<file path="config.mk">
export PLATFORM = asap7
export DESIGN_NAME = door_release
export DESIGN_NICKNAME = d
export VERILOG_FILES = /design/src/rtl/door_release.sv
export SDC_FILE = /design/constraint.sdc
export NUM_CORES = 1
export LEC_CHECK = 0
export ABC_AREA = 1
export BUFFER_PORTS_ARGS = -buffer_cell BUFx2_ASAP7_75t_R
export CORE_MARGIN = 1
export CORE_UTILIZATION = 35
export CORNER = BC
export CTS_BUF_LIST = BUFx16f_ASAP7_75t_R
export DETAILED_ROUTE_END_ITERATION = 8
export GPL_ROUTABILITY_DRIVEN = 0
export SYNTH_ARGS = -nofsm -noshare
export SYNTH_HDL_FRONTEND = slang
export SYNTH_SLANG_ARGS = --single-unit
export TNS_END_PERCENT = 1
</file>
<file path="constraint.sdc">
# times in ps, capacitances in fF
create_clock -name clk_i -period 435 [get_ports clk_i]
set_clock_uncertainty 5 [all_clocks]
set_input_delay 87 -clock clk_i [delete_from_list [all_inputs] [get_ports clk_i]]
set_output_delay 87 -clock clk_i [all_outputs]
set_load 2 [all_outputs]
</file>
<file path="src/rtl/door_release.sv">
// Door strike controller: unlock-edge triggered release window, door supervision, saturating unlock count.
// Optional macro FORCED_ENTRY_ALARM_EN: a door opening while LOCKED (without an unlock edge) raises the alarm.
module door_release #(
  parameter int HOLD_CYCLES = 8,
  parameter int OPEN_MAX    = 32,
  parameter int CNT_W       = 8
) (
  input  logic             clk_i,
  input  logic             rst_ni,
  input  logic             unlock0_i,
  input  logic             door_open_i,
  input  logic             ack_i,
  output logic             release_o,
  output logic             alarm_o,
  output logic [1:0]       state_o,
  output logic [CNT_W-1:0] unlock_count_o
);

  typedef enum logic [1:0] {
    LOCKED   = 2'd0,
    RELEASED = 2'd1,
    OPEN     = 2'd2,
    ALARM    = 2'd3
  } state_e;

  localparam logic [CNT_W-1:0] HOLD_LD = CNT_W'(HOLD_CYCLES - 1);
  localparam logic [CNT_W-1:0] OPEN_LD = CNT_W'(OPEN_MAX - 1);
  localparam logic [CNT_W-1:0] CNT_SAT = {CNT_W{1'b1}};

  state_e             state_q, state_d;
  logic [CNT_W-1:0]   timer_q, timer_d;
  logic [CNT_W-1:0]   cnt_q, cnt_d;
  logic               prev_q;
  logic               release_q, alarm_q;
  logic               unlock_edge;
  logic               count_inc;

  assign unlock_edge = unlock0_i & ~prev_q;

  always_comb begin
    state_d   = state_q;
    timer_d   = timer_q;
    count_inc = 1'b0;
    unique case (state_q)
      LOCKED: begin
        if (unlock_edge) begin
          state_d   = RELEASED;
          timer_d   = HOLD_LD;
          count_inc = 1'b1;
        end
`ifdef FORCED_ENTRY_ALARM_EN
        else if (door_open_i) begin
          state_d = ALARM;
        end
`endif
      end
      RELEASED: begin
        // Door opening wins over a retrigger so the strike drops as soon as the door moves.
        if (door_open_i) begin
          state_d = OPEN;
          timer_d = OPEN_LD;
        end else if (unlock_edge) begin
          timer_d   = HOLD_LD;
          count_inc = 1'b1;
        end else if (timer_q == '0) begin
          state_d = LOCKED;
        end else begin
          timer_d = timer_q - 1'b1;
        end
      end
      OPEN: begin
        if (!door_open_i) begin
          state_d = LOCKED;
        end else if (timer_q == '0) begin
          state_d = ALARM;
        end else begin
          timer_d = timer_q - 1'b1;
        end
      end
      ALARM: begin
        if (ack_i && !door_open_i) begin
          state_d = LOCKED;
        end
      end
    endcase
    cnt_d = (count_inc && (cnt_q != CNT_SAT)) ? cnt_q + 1'b1 : cnt_q;
  end

  // Outputs are decoded from the next state so they move together with state_o.
  always_ff @(posedge clk_i or negedge rst_ni) begin
    if (!rst_ni) begin
      state_q   <= LOCKED;
      timer_q   <= '0;
      cnt_q     <= '0;
      prev_q    <= 1'b0;
      release_q <= 1'b0;
      alarm_q   <= 1'b0;
    end else begin
      state_q   <= state_d;
      timer_q   <= timer_d;
      cnt_q     <= cnt_d;
      prev_q    <= unlock0_i;
      release_q <= (state_d == RELEASED);
      alarm_q   <= (state_d == ALARM);
    end
  end

  assign release_o      = release_q;
  assign alarm_o        = alarm_q;
  assign state_o        = state_q;
  assign unlock_count_o = cnt_q;

endmodule

</file>
==> results of run 1 <==
-- layout make-up --
class,instances,area [µm²],share of cell area [%]
inverter,24,1.268,4.991
multi-input combinational,100,11.46,45.09
clock inverter,1,0.04374,0.1721
tie,21,0.9185,3.614
tap,56,1.633,6.426
sequential,21,7.961,31.33
timing repair buffer,16,1.166,4.590
clock buffer,3,0.9623,3.787
-- state kept, by name (all words and copies together) (netlist names) --
signal and flops:
release_o 1, alarm_o 1, unlock_count_o 8, prev_q 1, timer_q 8, state_o 2
-- cells by family (layout without fill, tap and decap cells) --
group                     Yosys count  in the layout  share of synthesized area (%)
xor gates and xnor gates            8              8                          6.138
and+or+nand+nor                    62             62                          31.03
DFF                                21             21                          37.66
AOI/OAI and AO/OA                  30             30                          17.03
other                               1             21                         0.2069
buffers and inverters              26             44                          7.931
-- Yosys cell counts (2+ instances only) --
cell type	count	area, µm²
AND2x2_ASAP7_75t_R	3	0.2624
INVx4_ASAP7_75t_R	2	0.1750
INVx2_ASAP7_75t_R	2	0.1166
NOR3x1_ASAP7_75t_R	5	0.8019
NAND3x1_ASAP7_75t_R	2	0.3208
NAND2x2_ASAP7_75t_R	4	0.5832
XOR2x2_ASAP7_75t_R	7	1.123
NOR2x1_ASAP7_75t_R	21	1.837
AOI22x1_ASAP7_75t_R	4	0.5832
OA21x2_ASAP7_75t_R	2	0.2041
INVx1_ASAP7_75t_R	19	0.8311
AOI21x1_ASAP7_75t_R	12	1.400
OAI21x1_ASAP7_75t_R	9	1.050
NAND2x1_ASAP7_75t_R	21	1.837
DFFASRHQNx1_ASAP7_75t_R	21	7.961
NOR2x2_ASAP7_75t_R	3	0.4374
-- metrics by stage --
stage	instance area (µm²)	hold WS, ps	power [µW]
2_1_floorplan	22.02	32.32	273.3
3_3_place_gp	24.41	33.32	292.2
3_5_place_dp	24.41	34.00	291.8
4_1_cts	25.41	34.23	383.8
5_1_grt	25.41	34.89	394.8
6_report	25.41	34.00	381.0
-- metal layers --
layer / wire [µm] / vias to the layer above / global-route usage [%] / part of all wire (%)
M2: 147 / 693 / 10.65 / 46
M1: - / 514 / - / -
M3: 149 / 40 / 8.091 / 47
M5: 7 / 0 / 1.135 / 2.2
M6: 0 / 0 / 0 / 0
M7: 0 / - / 0 / 0
M4: 15 / 10 / 1.550 / 4.7
-- where the power goes --
group          switching (µW)  internal [µW]  total, µW
Clock                    28.4           63.5       91.9
Sequential               31.3           85.3        117
Combinational             103           69.2        173
Total                     163            218        381
-- final timing paths --
path / from / endpoint / slack (ps)
worst max-delay path: state_o[0] / state_o[0] / 207
worst min-delay path: timer_q[7] / timer_q[7] / 34
worst max register to register: state_o[0] / unlock_count_o[0] / 237
worst min register to register: timer_q[7] / timer_q[7] / 34
max in group asynchronous: rst_ni / release_o / 346
min in group asynchronous: rst_ni / timer_q[5] / 64
-- worst register-to-register path: cells and delay by family (launching register included) --
family          cells  stage delay, ps
simple gates        2              43
buf+inv             1              16
xor+xnor            1              21
compound gates      1              27
flops               1              72
==> metrics.log, run 1 <==
[metrics] CORE AREA: between 50 and 60 µm²
[metrics] worst-path cell chain: INVx4 > BUFx2
[metrics] remaining number of nets flagged by the antenna check after routing: 0
[metrics] Max VDD drop: 0.004194 V
[metrics] Max Fclk: approximately 4400 MHz
[metrics] total wire length: approximately 320 µm
[metrics] first-pass iteration count of the detailed router: 2
[metrics] Setup TNS: 0 ps
[metrics] number of design-rule violations left by the first detailed-router iteration: 10
[metrics] slew of the pin with the lowest slew margin: 80.36 ps
[metrics] number of clock buffers inserted by TritonCTS: 3
[metrics] final routed DRC violation total: 0
[metrics] clock latency of the later-clocked register in the worst-skew pair: roughly 29 ps
[metrics] overall via count from detail_route: around 1.3k
[metrics] GRT Resource Usage Total: 4.376%
[metrics] Min Clock Period, post-route: ~230 ps
[metrics] share of final-layout standard cells stronger than drive strength 1: approximately a quarter
[metrics] post-synthesis sequential area ratio: between 30 and 40%
[metrics] Post-Syn Instances: 148
[metrics] Starting Density: around 36%
[metrics] floorplan die width: between 9 and 10 µm
[metrics] Hold Path Cell Cnt: 1
[metrics] Leakage: roughly 0.013 µW
[metrics] global-route wire length before repair: ~560 µm
[metrics] Crit-path slowest cell: DFFASRHQNx1_ASAP7_75t_R
[metrics] worst slew margin relative to its limit: between 70% and 80%
[metrics] number of port buffers: 16
[metrics] Synth Cell Area: around 21 µm²
[metrics] Hold Crit Class: reg -> reg
[metrics] largest fanout on the critical path: 7
[metrics] data required time of the worst path: 343 ps
[metrics] type of origin of the critical path: flip-flop
[metrics] cell depth of the worst setup path: 2
[metrics] status: finished, final reports clean
[metrics] number of levels in the clock H-tree: 1
[metrics] pre-CTS worst setup slack: approximately 210 ps
[metrics] Worst path top cell family by delay: flip-flops
[metrics] number of setup violations in the final report: 0
[metrics] worst setup path class: reg -> out
[metrics] core utilization of the finished layout: 43.53%
[metrics] flop and latch count out of synthesis: 21
[metrics] syn_area_per_cell: ~0.14 µm²
[metrics] clk root buf: BUFx16f_ASAP7_75t_R
[metrics] critical path capture point type: output pin
[metrics] die height: roughly 9.8 µm
[metrics] post-synthesis to final-layout area growth: 20.21%
[metrics] number of buffers inserted by post-CTS setup repair: 0
[metrics] total inserted antenna cells: 0
[metrics] predominant post-synthesis flop cell: DFFASRHQNx1_ASAP7_75t_R
[metrics] commonest non-fill, non-tap cells in the layout: NOR2x1_ASAP7_75t_R, NAND2x1_ASAP7_75t_R, DFFASRHQNx1_ASAP7_75t_R, TIEHIx1_ASAP7_75t_R, INVx1_ASAP7_75t_R
[metrics] TritonCTS clock tree: built
[metrics] largest net degree at the start of global routing: 22
[metrics] number of cells traversed by the worst register-to-register path: 5
[metrics] largest stage delay on the critical path: between 70 and 80 ps
[metrics] number of global-route vias before repair: approximately 1.3k
[metrics] count of cell types in the netlist: 27
[metrics] number of top-level pins: 17
[metrics] Yosys warning total: 1
[metrics] die area: ~95 µm²
[metrics] GRT Residual Overflow: 0
[metrics] Crit path buffers/inverters: 2
[metrics] crit path setup slack, layout: 206.9 ps
[metrics] clock transition time at the flip-flop clock pins of the worst setup and hold paths: approximately 8.8 ps
[metrics] final critical-path share of the clock period: between 50% and 60%
[metrics] placed insts: roughly 240
[metrics] number of cells in the finished layout apart from fillers: ~240
[metrics] via density per instance: ~5.2
[metrics] hold buffers post-CTS: 0
[metrics] proportion of register bits with asynchronous set or reset after synthesis: 100.0%
[metrics] crit path DAT: around 140 ps
[metrics] final count of pins violating max slew: 0
[metrics] routed length per instance: 1.318 µm
[metrics] hold violation total from the final report: 0
[metrics] Pwr Density: about 15000 nW/µm²
[metrics] row count: 28
[metrics] MaxCap Viol Count: 0
[metrics] clock sink total: 21
[metrics] Resized cells post-CTS: 0
[metrics] layout net count: about 190
[metrics] maximum clock insertion buffer count: 2
[metrics] RSZ-0062 raised after global routing: false
[metrics] half-perimeter wire length of the detailed placement result: about 260 µm
[metrics] Layout fillers: 304
No activity file was read; power rests on OpenSTA's default activity.
==> run 2: changes to the inputs <==
Settings changed: ABC_AREA 1 to 0.
Clock period 435 ps to 195 ps, I/O delays scaled along.
==> metrics.log, run 2 <==
[metrics] Hold Crit Class: in -> reg
[metrics] crit path DAT: 134 ps
[metrics] worst slew margin relative to its limit: a little under 80%
[metrics] largest stage delay on the critical path: between 60 and 70 ps
[metrics] largest net degree at the start of global routing: 22
[metrics] Resized cells post-CTS: 0
[metrics] Worst path top cell family by delay: flip-flops
[metrics] number of top-level pins: 17
[metrics] type of origin of the critical path: flip-flop
[metrics] Starting Density: 35.90%
[metrics] via density per instance: about 6.2
[metrics] overall via count from detail_route: 1364
[metrics] TritonCTS clock tree: built
[metrics] number of port buffers: 16
[metrics] crit path setup slack, layout: about 17 ps
[metrics] die area: around 84 µm²
[metrics] Yosys warning total: 1
[metrics] final critical-path share of the clock period: 91.20%
[metrics] count of cell types in the netlist: 33
[metrics] worst setup path class: reg -> out
[metrics] number of setup violations in the final report: 0
[metrics] Max VDD drop: 0.007009 V
[metrics] clock latency of the later-clocked register in the worst-skew pair: 29 ps
[metrics] hold violation total from the final report: 0
[metrics] Post-Syn Instances: about 120
[metrics] critical path capture point type: output pin
[metrics] number of buffers inserted by post-CTS setup repair: 0
[metrics] post-synthesis sequential area ratio: about 44%
[metrics] remaining number of nets flagged by the antenna check after routing: 0
[metrics] routed length per instance: 1.541 µm
[metrics] data required time of the worst path: ~150 ps
[metrics] clk root buf: BUFx16f_ASAP7_75t_R
[metrics] number of global-route vias before repair: 1288
[metrics] largest fanout on the critical path: 9
[metrics] Crit-path slowest cell: DFFASRHQNx1_ASAP7_75t_R
[metrics] clock sink total: 21
[metrics] GRT Resource Usage Total: 5.129%
[metrics] predominant post-synthesis flop cell: DFFASRHQNx1_ASAP7_75t_R
[metrics] CORE AREA: between 50 and 60 µm²
[metrics] total inserted antenna cells: 0
[metrics] MaxCap Viol Count: 0
[metrics] number of levels in the clock H-tree: 1
[metrics] fraction of synthesized cell area taken by the top area cell type: 44.32%
[metrics] Setup TNS: 0 ps
[metrics] start point of the worst hold path: unlock0_i
[metrics] clock transition time at the flip-flop clock pins of the worst setup and hold paths: 8 ps
[metrics] die height: between 9 and 10 µm
[metrics] final routed DRC violation total: 0
[metrics] share of final-layout standard cells stronger than drive strength 1: between 20% and 30%
[metrics] global-route wire length before repair: roughly 570 µm
[metrics] proportion of register bits with asynchronous set or reset after synthesis: 100.0%
[metrics] slew of the pin with the lowest slew margin: 70.43 ps
[metrics] flop and latch count out of synthesis: 21
[metrics] cell taking the most area after synthesis: DFFASRHQNx1_ASAP7_75t_R
[metrics] floorplan die width: just over 9 µm
[metrics] half-perimeter wire length of the detailed placement result: roughly 260 µm
[metrics] RSZ-0062 raised after global routing: false
[metrics] cell with the most instances after synthesis: DFFASRHQNx1_ASAP7_75t_R
[metrics] row count: 26
[metrics] status: finished, final reports clean
[metrics] GRT Residual Overflow: 0
[metrics] final count of pins violating max slew: 0
[metrics] Synth Cell Area: 17.96 µm²
[metrics] biggest area contributors in the synthesized netlist: DFFASRHQNx1_ASAP7_75t_R, INVx1_ASAP7_75t_R, NAND2x1_ASAP7_75t_R
[metrics] post-synthesis to final-layout area growth: 28.41%
[metrics] worst reg2reg path startpoint: state_o[0]
[metrics] first-pass iteration count of the detailed router: 3
[metrics] syn_area_per_cell: roughly 0.15 µm²
[metrics] launching element of the worst setup path: state_o[0]
[metrics] Hold Path Cell Cnt: 1
[metrics] commonest non-fill, non-tap cells in the layout: DFFASRHQNx1_ASAP7_75t_R, TIEHIx1_ASAP7_75t_R, INVx1_ASAP7_75t_R
[metrics] pre-CTS worst setup slack: 19.29 ps
[metrics] Pwr Density: 40740 nW/µm²
[metrics] cell depth of the worst setup path: 2
[metrics] worst-path cell chain: INVx2 > BUFx2
[metrics] Leakage: 0.01126 µW
[metrics] number of clock buffers inserted by TritonCTS: 3
[metrics] hold buffers post-CTS: 0
[metrics] Min Clock Period, post-route: roughly 180 ps
[metrics] maximum clock insertion buffer count: 2
[metrics] number of design-rule violations left by the first detailed-router iteration: 42
[metrics] number of cells traversed by the worst register-to-register path: 4
[metrics] layout net count: about 170
[metrics] most numerous cell types in the synthesized netlist: DFFASRHQNx1_ASAP7_75t_R, INVx1_ASAP7_75t_R, NAND2x1_ASAP7_75t_R
[metrics] Max Fclk: between 5000 and 6000 MHz
[metrics] Crit path buffers/inverters: 2
[metrics] total wire length: between 300 and 400 µm
run 2: stage by stage:
| stage | area (µm²) | hold slack [ps] | total power [µW] | utilization, % | cells |
|---|---|---|---|---|---|
| 2_1_floorplan | 18.84 | 17.10 | 619.3 | - | 142 |
| 3_3_place_gp | 22.06 | 31.73 | 732.1 | 44.09 | 216 |
| 3_5_place_dp | 22.06 | 31.88 | 739.1 | 44.09 | 216 |
| 4_1_cts | 23.07 | 7.607 | 943.9 | 46.10 | 220 |
| 5_1_grt | 23.07 | 7.490 | 973.0 | 46.10 | 220 |
| 6_report | 23.07 | 8.504 | 939.7 | 46.10 | 220 |
run 2: kinds of logic after synthesis:
logic type	Yosys count	share of synthesized area [%]
compound gates	35	24.84
xor+xnor	4	3.896
buf+inv	25	7.143
flops	21	44.32
other cells	1	0.2435
simple gates	36	19.56
run 2: per-layer routing:
layer | global-route usage, % | wire [µm] | vias to the layer above
M6 | 0 | 0 | 0
M5 | 2.603 | 16 | 0
M7 | 0 | 0 | -
M4 | 1.676 | 23 | 16
M2 | 11.32 | 133 | 784
M1 | - | - | 498
M3 | 9.566 | 165 | 66
run 2: area by class of cell:
| cell class | instances | area [µm²] |
|---|---|---|
| clock inverter | 1 | 0.04374 |
| clock buffer | 3 | 0.9623 |
| tie | 21 | 0.9185 |
| fill | 271 | 26.97 |
| multi-input combinational | 75 | 8.675 |
| inverter | 21 | 0.9477 |
| timing repair buffer | 26 | 2.041 |
| tap | 52 | 1.516 |
| sequential | 21 | 7.961 |
run 2: worst paths after layout:
path / end / slack, ps
min reg2reg: timer_q[7] / 32
max: state_o[0] / 17
max in group asynchronous: unlock_count_o[3] / 156
min: prev_q / 9
min in group asynchronous: timer_q[3] / 14
max reg2reg: timer_q[5] / 17
run 2: power breakdown:
group          total, µW  switching, µW  internal, µW  leakage [µW]
logic                455            248           208       0.00782
registers            281           54.6           226       0.00244
clock network        204           62.0           142      0.000995
==> run 3: changes to the inputs <==
Settings changed: BUFFER_PORTS_ARGS -buffer_cell BUFx2_ASAP7_75t_R to -buffer_cell BUFx4_ASAP7_75t_R.
==> metrics.log, run 3 (same netlist as run 2, synthesis figures left out) <==
[metrics] clock sink total: 21
[metrics] number of clock buffers inserted by TritonCTS: 3
[metrics] worst setup path class: reg -> out
[metrics] number of cells traversed by the worst register-to-register path: 4
[metrics] data required time of the worst path: around 150 ps
[metrics] hold violation total from the final report: 0
[metrics] MaxCap Viol Count: 0
[metrics] largest stage delay on the critical path: 64 ps
[metrics] CORE AREA: ~50 µm²
[metrics] Layout fillers: 254
[metrics] status: finished, final reports clean
[metrics] relative contribution of sequential cells to total power: 29.2%
[metrics] Resized cells post-CTS: 0
[metrics] footprint of the multi-input gates: just under 9 µm²
[metrics] share of final-layout standard cells stronger than drive strength 1: a little over 30%
[metrics] hold buffers post-CTS: 0
[metrics] number of buffers inserted by post-CTS setup repair: 0
[metrics] Worst path top cell family by delay: flip-flops
[metrics] crit path DAT: ~140 ps
[metrics] Pwr Density: approximately 41000 nW/µm²
[metrics] number of port buffers: 16
[metrics] die height: approximately 9 µm
[metrics] GRT Residual Overflow: 0
[metrics] Starting Density: a little over a third
[metrics] post-synthesis to final-layout area growth: 31.08%
[metrics] clock latency of the later-clocked register in the worst-skew pair: roughly 29 ps
[metrics] terminus of the critical flop-to-flop path: timer_q[6]
[metrics] clock network power share: between 20% and 30%
[metrics] number of setup violations in the final report: 0
[metrics] M3 wire length: 150 µm
[metrics] total M4 wirelength after detailed routing: between 20 and 25 µm
[metrics] total area of sequential cells: roughly 8 µm²
[metrics] number of global-route vias before repair: between 1k and 1.5k
[metrics] global-route wire length before repair: ~540 µm
[metrics] worst slew margin relative to its limit: 79.39%
[metrics] GRT Resource Usage Total: around 5%
[metrics] Max Fclk: roughly 5500 MHz
[metrics] Placed Area: 22.53 µm²
[metrics] Sw Ratio: ~38%
[metrics] Crit path buffers/inverters: 2
[metrics] M2 wire length: about 140 µm
[metrics] remaining number of nets flagged by the antenna check after routing: 0
[metrics] type of origin of the critical path: flip-flop
[metrics] row count: 26
[metrics] final critical-path share of the clock period: between 90 and 100%
[metrics] worst-path cell chain: INVx2 > BUFx4
[metrics] TritonCTS clock tree: built
[metrics] layout net count: 174
[metrics] clock transition time at the flip-flop clock pins of the worst setup and hold paths: about 8.9 ps
[metrics] Min Clock Period, post-route: around 180 ps
[metrics] die area: between 80 and 90 µm²
[metrics] switching power: roughly 360 µW
[metrics] routed length per instance: 1.473 µm
[metrics] overall via count from detail_route: 1260
[metrics] maximum clock insertion buffer count: 2
[metrics] total inserted antenna cells: 0
[metrics] Crit-path slowest cell: DFFASRHQNx1_ASAP7_75t_R
[metrics] number of levels in the clock H-tree: 1
[metrics] slew of the pin with the lowest slew margin: 65.96 ps
[metrics] final routed DRC violation total: 0
[metrics] final count of pins violating max slew: 0
[metrics] setup slack of the most critical reg-to-reg path: around 17 ps
[metrics] first-pass iteration count of the detailed router: 2
[metrics] largest net degree at the start of global routing: 22
[metrics] RSZ-0062 raised after global routing: false
[metrics] critical path capture point type: output pin
[metrics] Hold Crit Class: in -> async
[metrics] number of top-level pins: 17
[metrics] half-perimeter wire length of the detailed placement result: approximately 250 µm
[metrics] total wire length: around 320 µm
[metrics] Max VDD drop: 0.006976 V
[metrics] via density per instance: approximately 5.7
[metrics] Power Internal: roughly 600 µW
[metrics] largest fanout on the critical path: 9
[metrics] number of design-rule violations left by the first detailed-router iteration: 30
[metrics] Logic pwr share: around 50%
[metrics] design area: roughly 24 µm²
[metrics] worst reg2reg path startpoint: state_o[0]
[metrics] floorplan die width: 9.163 µm
[metrics] Leakage: between 0.01 and 0.015 µW
[metrics] commonest non-fill, non-tap cells in the layout: DFFASRHQNx1_ASAP7_75t_R, TIEHIx1_ASAP7_75t_R, INVx1_ASAP7_75t_R
[metrics] clk root buf: BUFx16f_ASAP7_75t_R
[metrics] Setup TNS: 0 ps
run 3: layout make-up:
cell class | count | area share (%)
clock inverters | 1 | 0.2477
clock buffers | 3 | 4.087
multi-input cells | 75 | 36.84
repair buffers | 26 | 10.65
tie cells | 21 | 3.901
well taps | 52 | 6.440
inverters | 21 | 4.025
flip-flops and latches | 21 | 33.81
run 3: worst register-to-register path: cells and delay by family, from the launching register on:
kind / cells / stage delay [ps]
compound gates: 2 / 41
flops: 1 / 64
buf+inv: 1 / 22
simple gates: 1 / 32
run 3: worst max-delay path by stage:
| stage | start | end | slack, ps | cells past startpoint |
|---|---|---|---|---|
| after floorplan | unlock_count_o[1] | unlock_count_o[4] | 15 | 4 |
| after global placement | unlock0_i | timer_q[7] | 20 | 5 |
| after detailed placement | unlock0_i | timer_q[7] | 20 | 5 |
| after CTS | state_o[0] | state_o[0] | 13 | 2 |
| after global routing | state_o[0] | state_o[0] | 9 | 2 |
| final | state_o[0] | state_o[0] | 12 | 2 |
run 3: per-stage QoR:
step / power, µW / cells / hold WS, ps / worst slack, ps / utilization (%)
6_report: 964.4 / 220 / 11.00 / 12.45 / 47.06
3_5_place_dp: 760.6 / 216 / 31.89 / 19.77 / 45.02
5_1_grt: 996.7 / 220 / 11.28 / 8.602 / 47.06
2_1_floorplan: 619.3 / 142 / 17.10 / 14.51 / -
3_3_place_gp: 757.3 / 216 / 31.61 / 19.62 / 45.02
4_1_cts: 967.9 / 220 / 11.25 / 13.02 / 47.06
run 3: power by group through the flow:
stage | sequential [µW] | clock, µW | combinational, µW
floorplan | 284 | 0 | 336
global placement | 283 | 0 | 474
detailed placement | 284 | 0 | 477
CTS | 282 | 208 | 477
global route | 287 | 213 | 497
finish | 282 | 207 | 475
run 3: layer usage:
metal  part of all wire [%]  GRT usage, %  vias to the layer above
M6                        0             0                        0
M7                        0             0                        -
M2                       42         11.28                      687
M4                      7.1         1.580                       16
M1                        -             -                      498
M5                      4.0         2.252                        0
M3                       46         8.940                       59
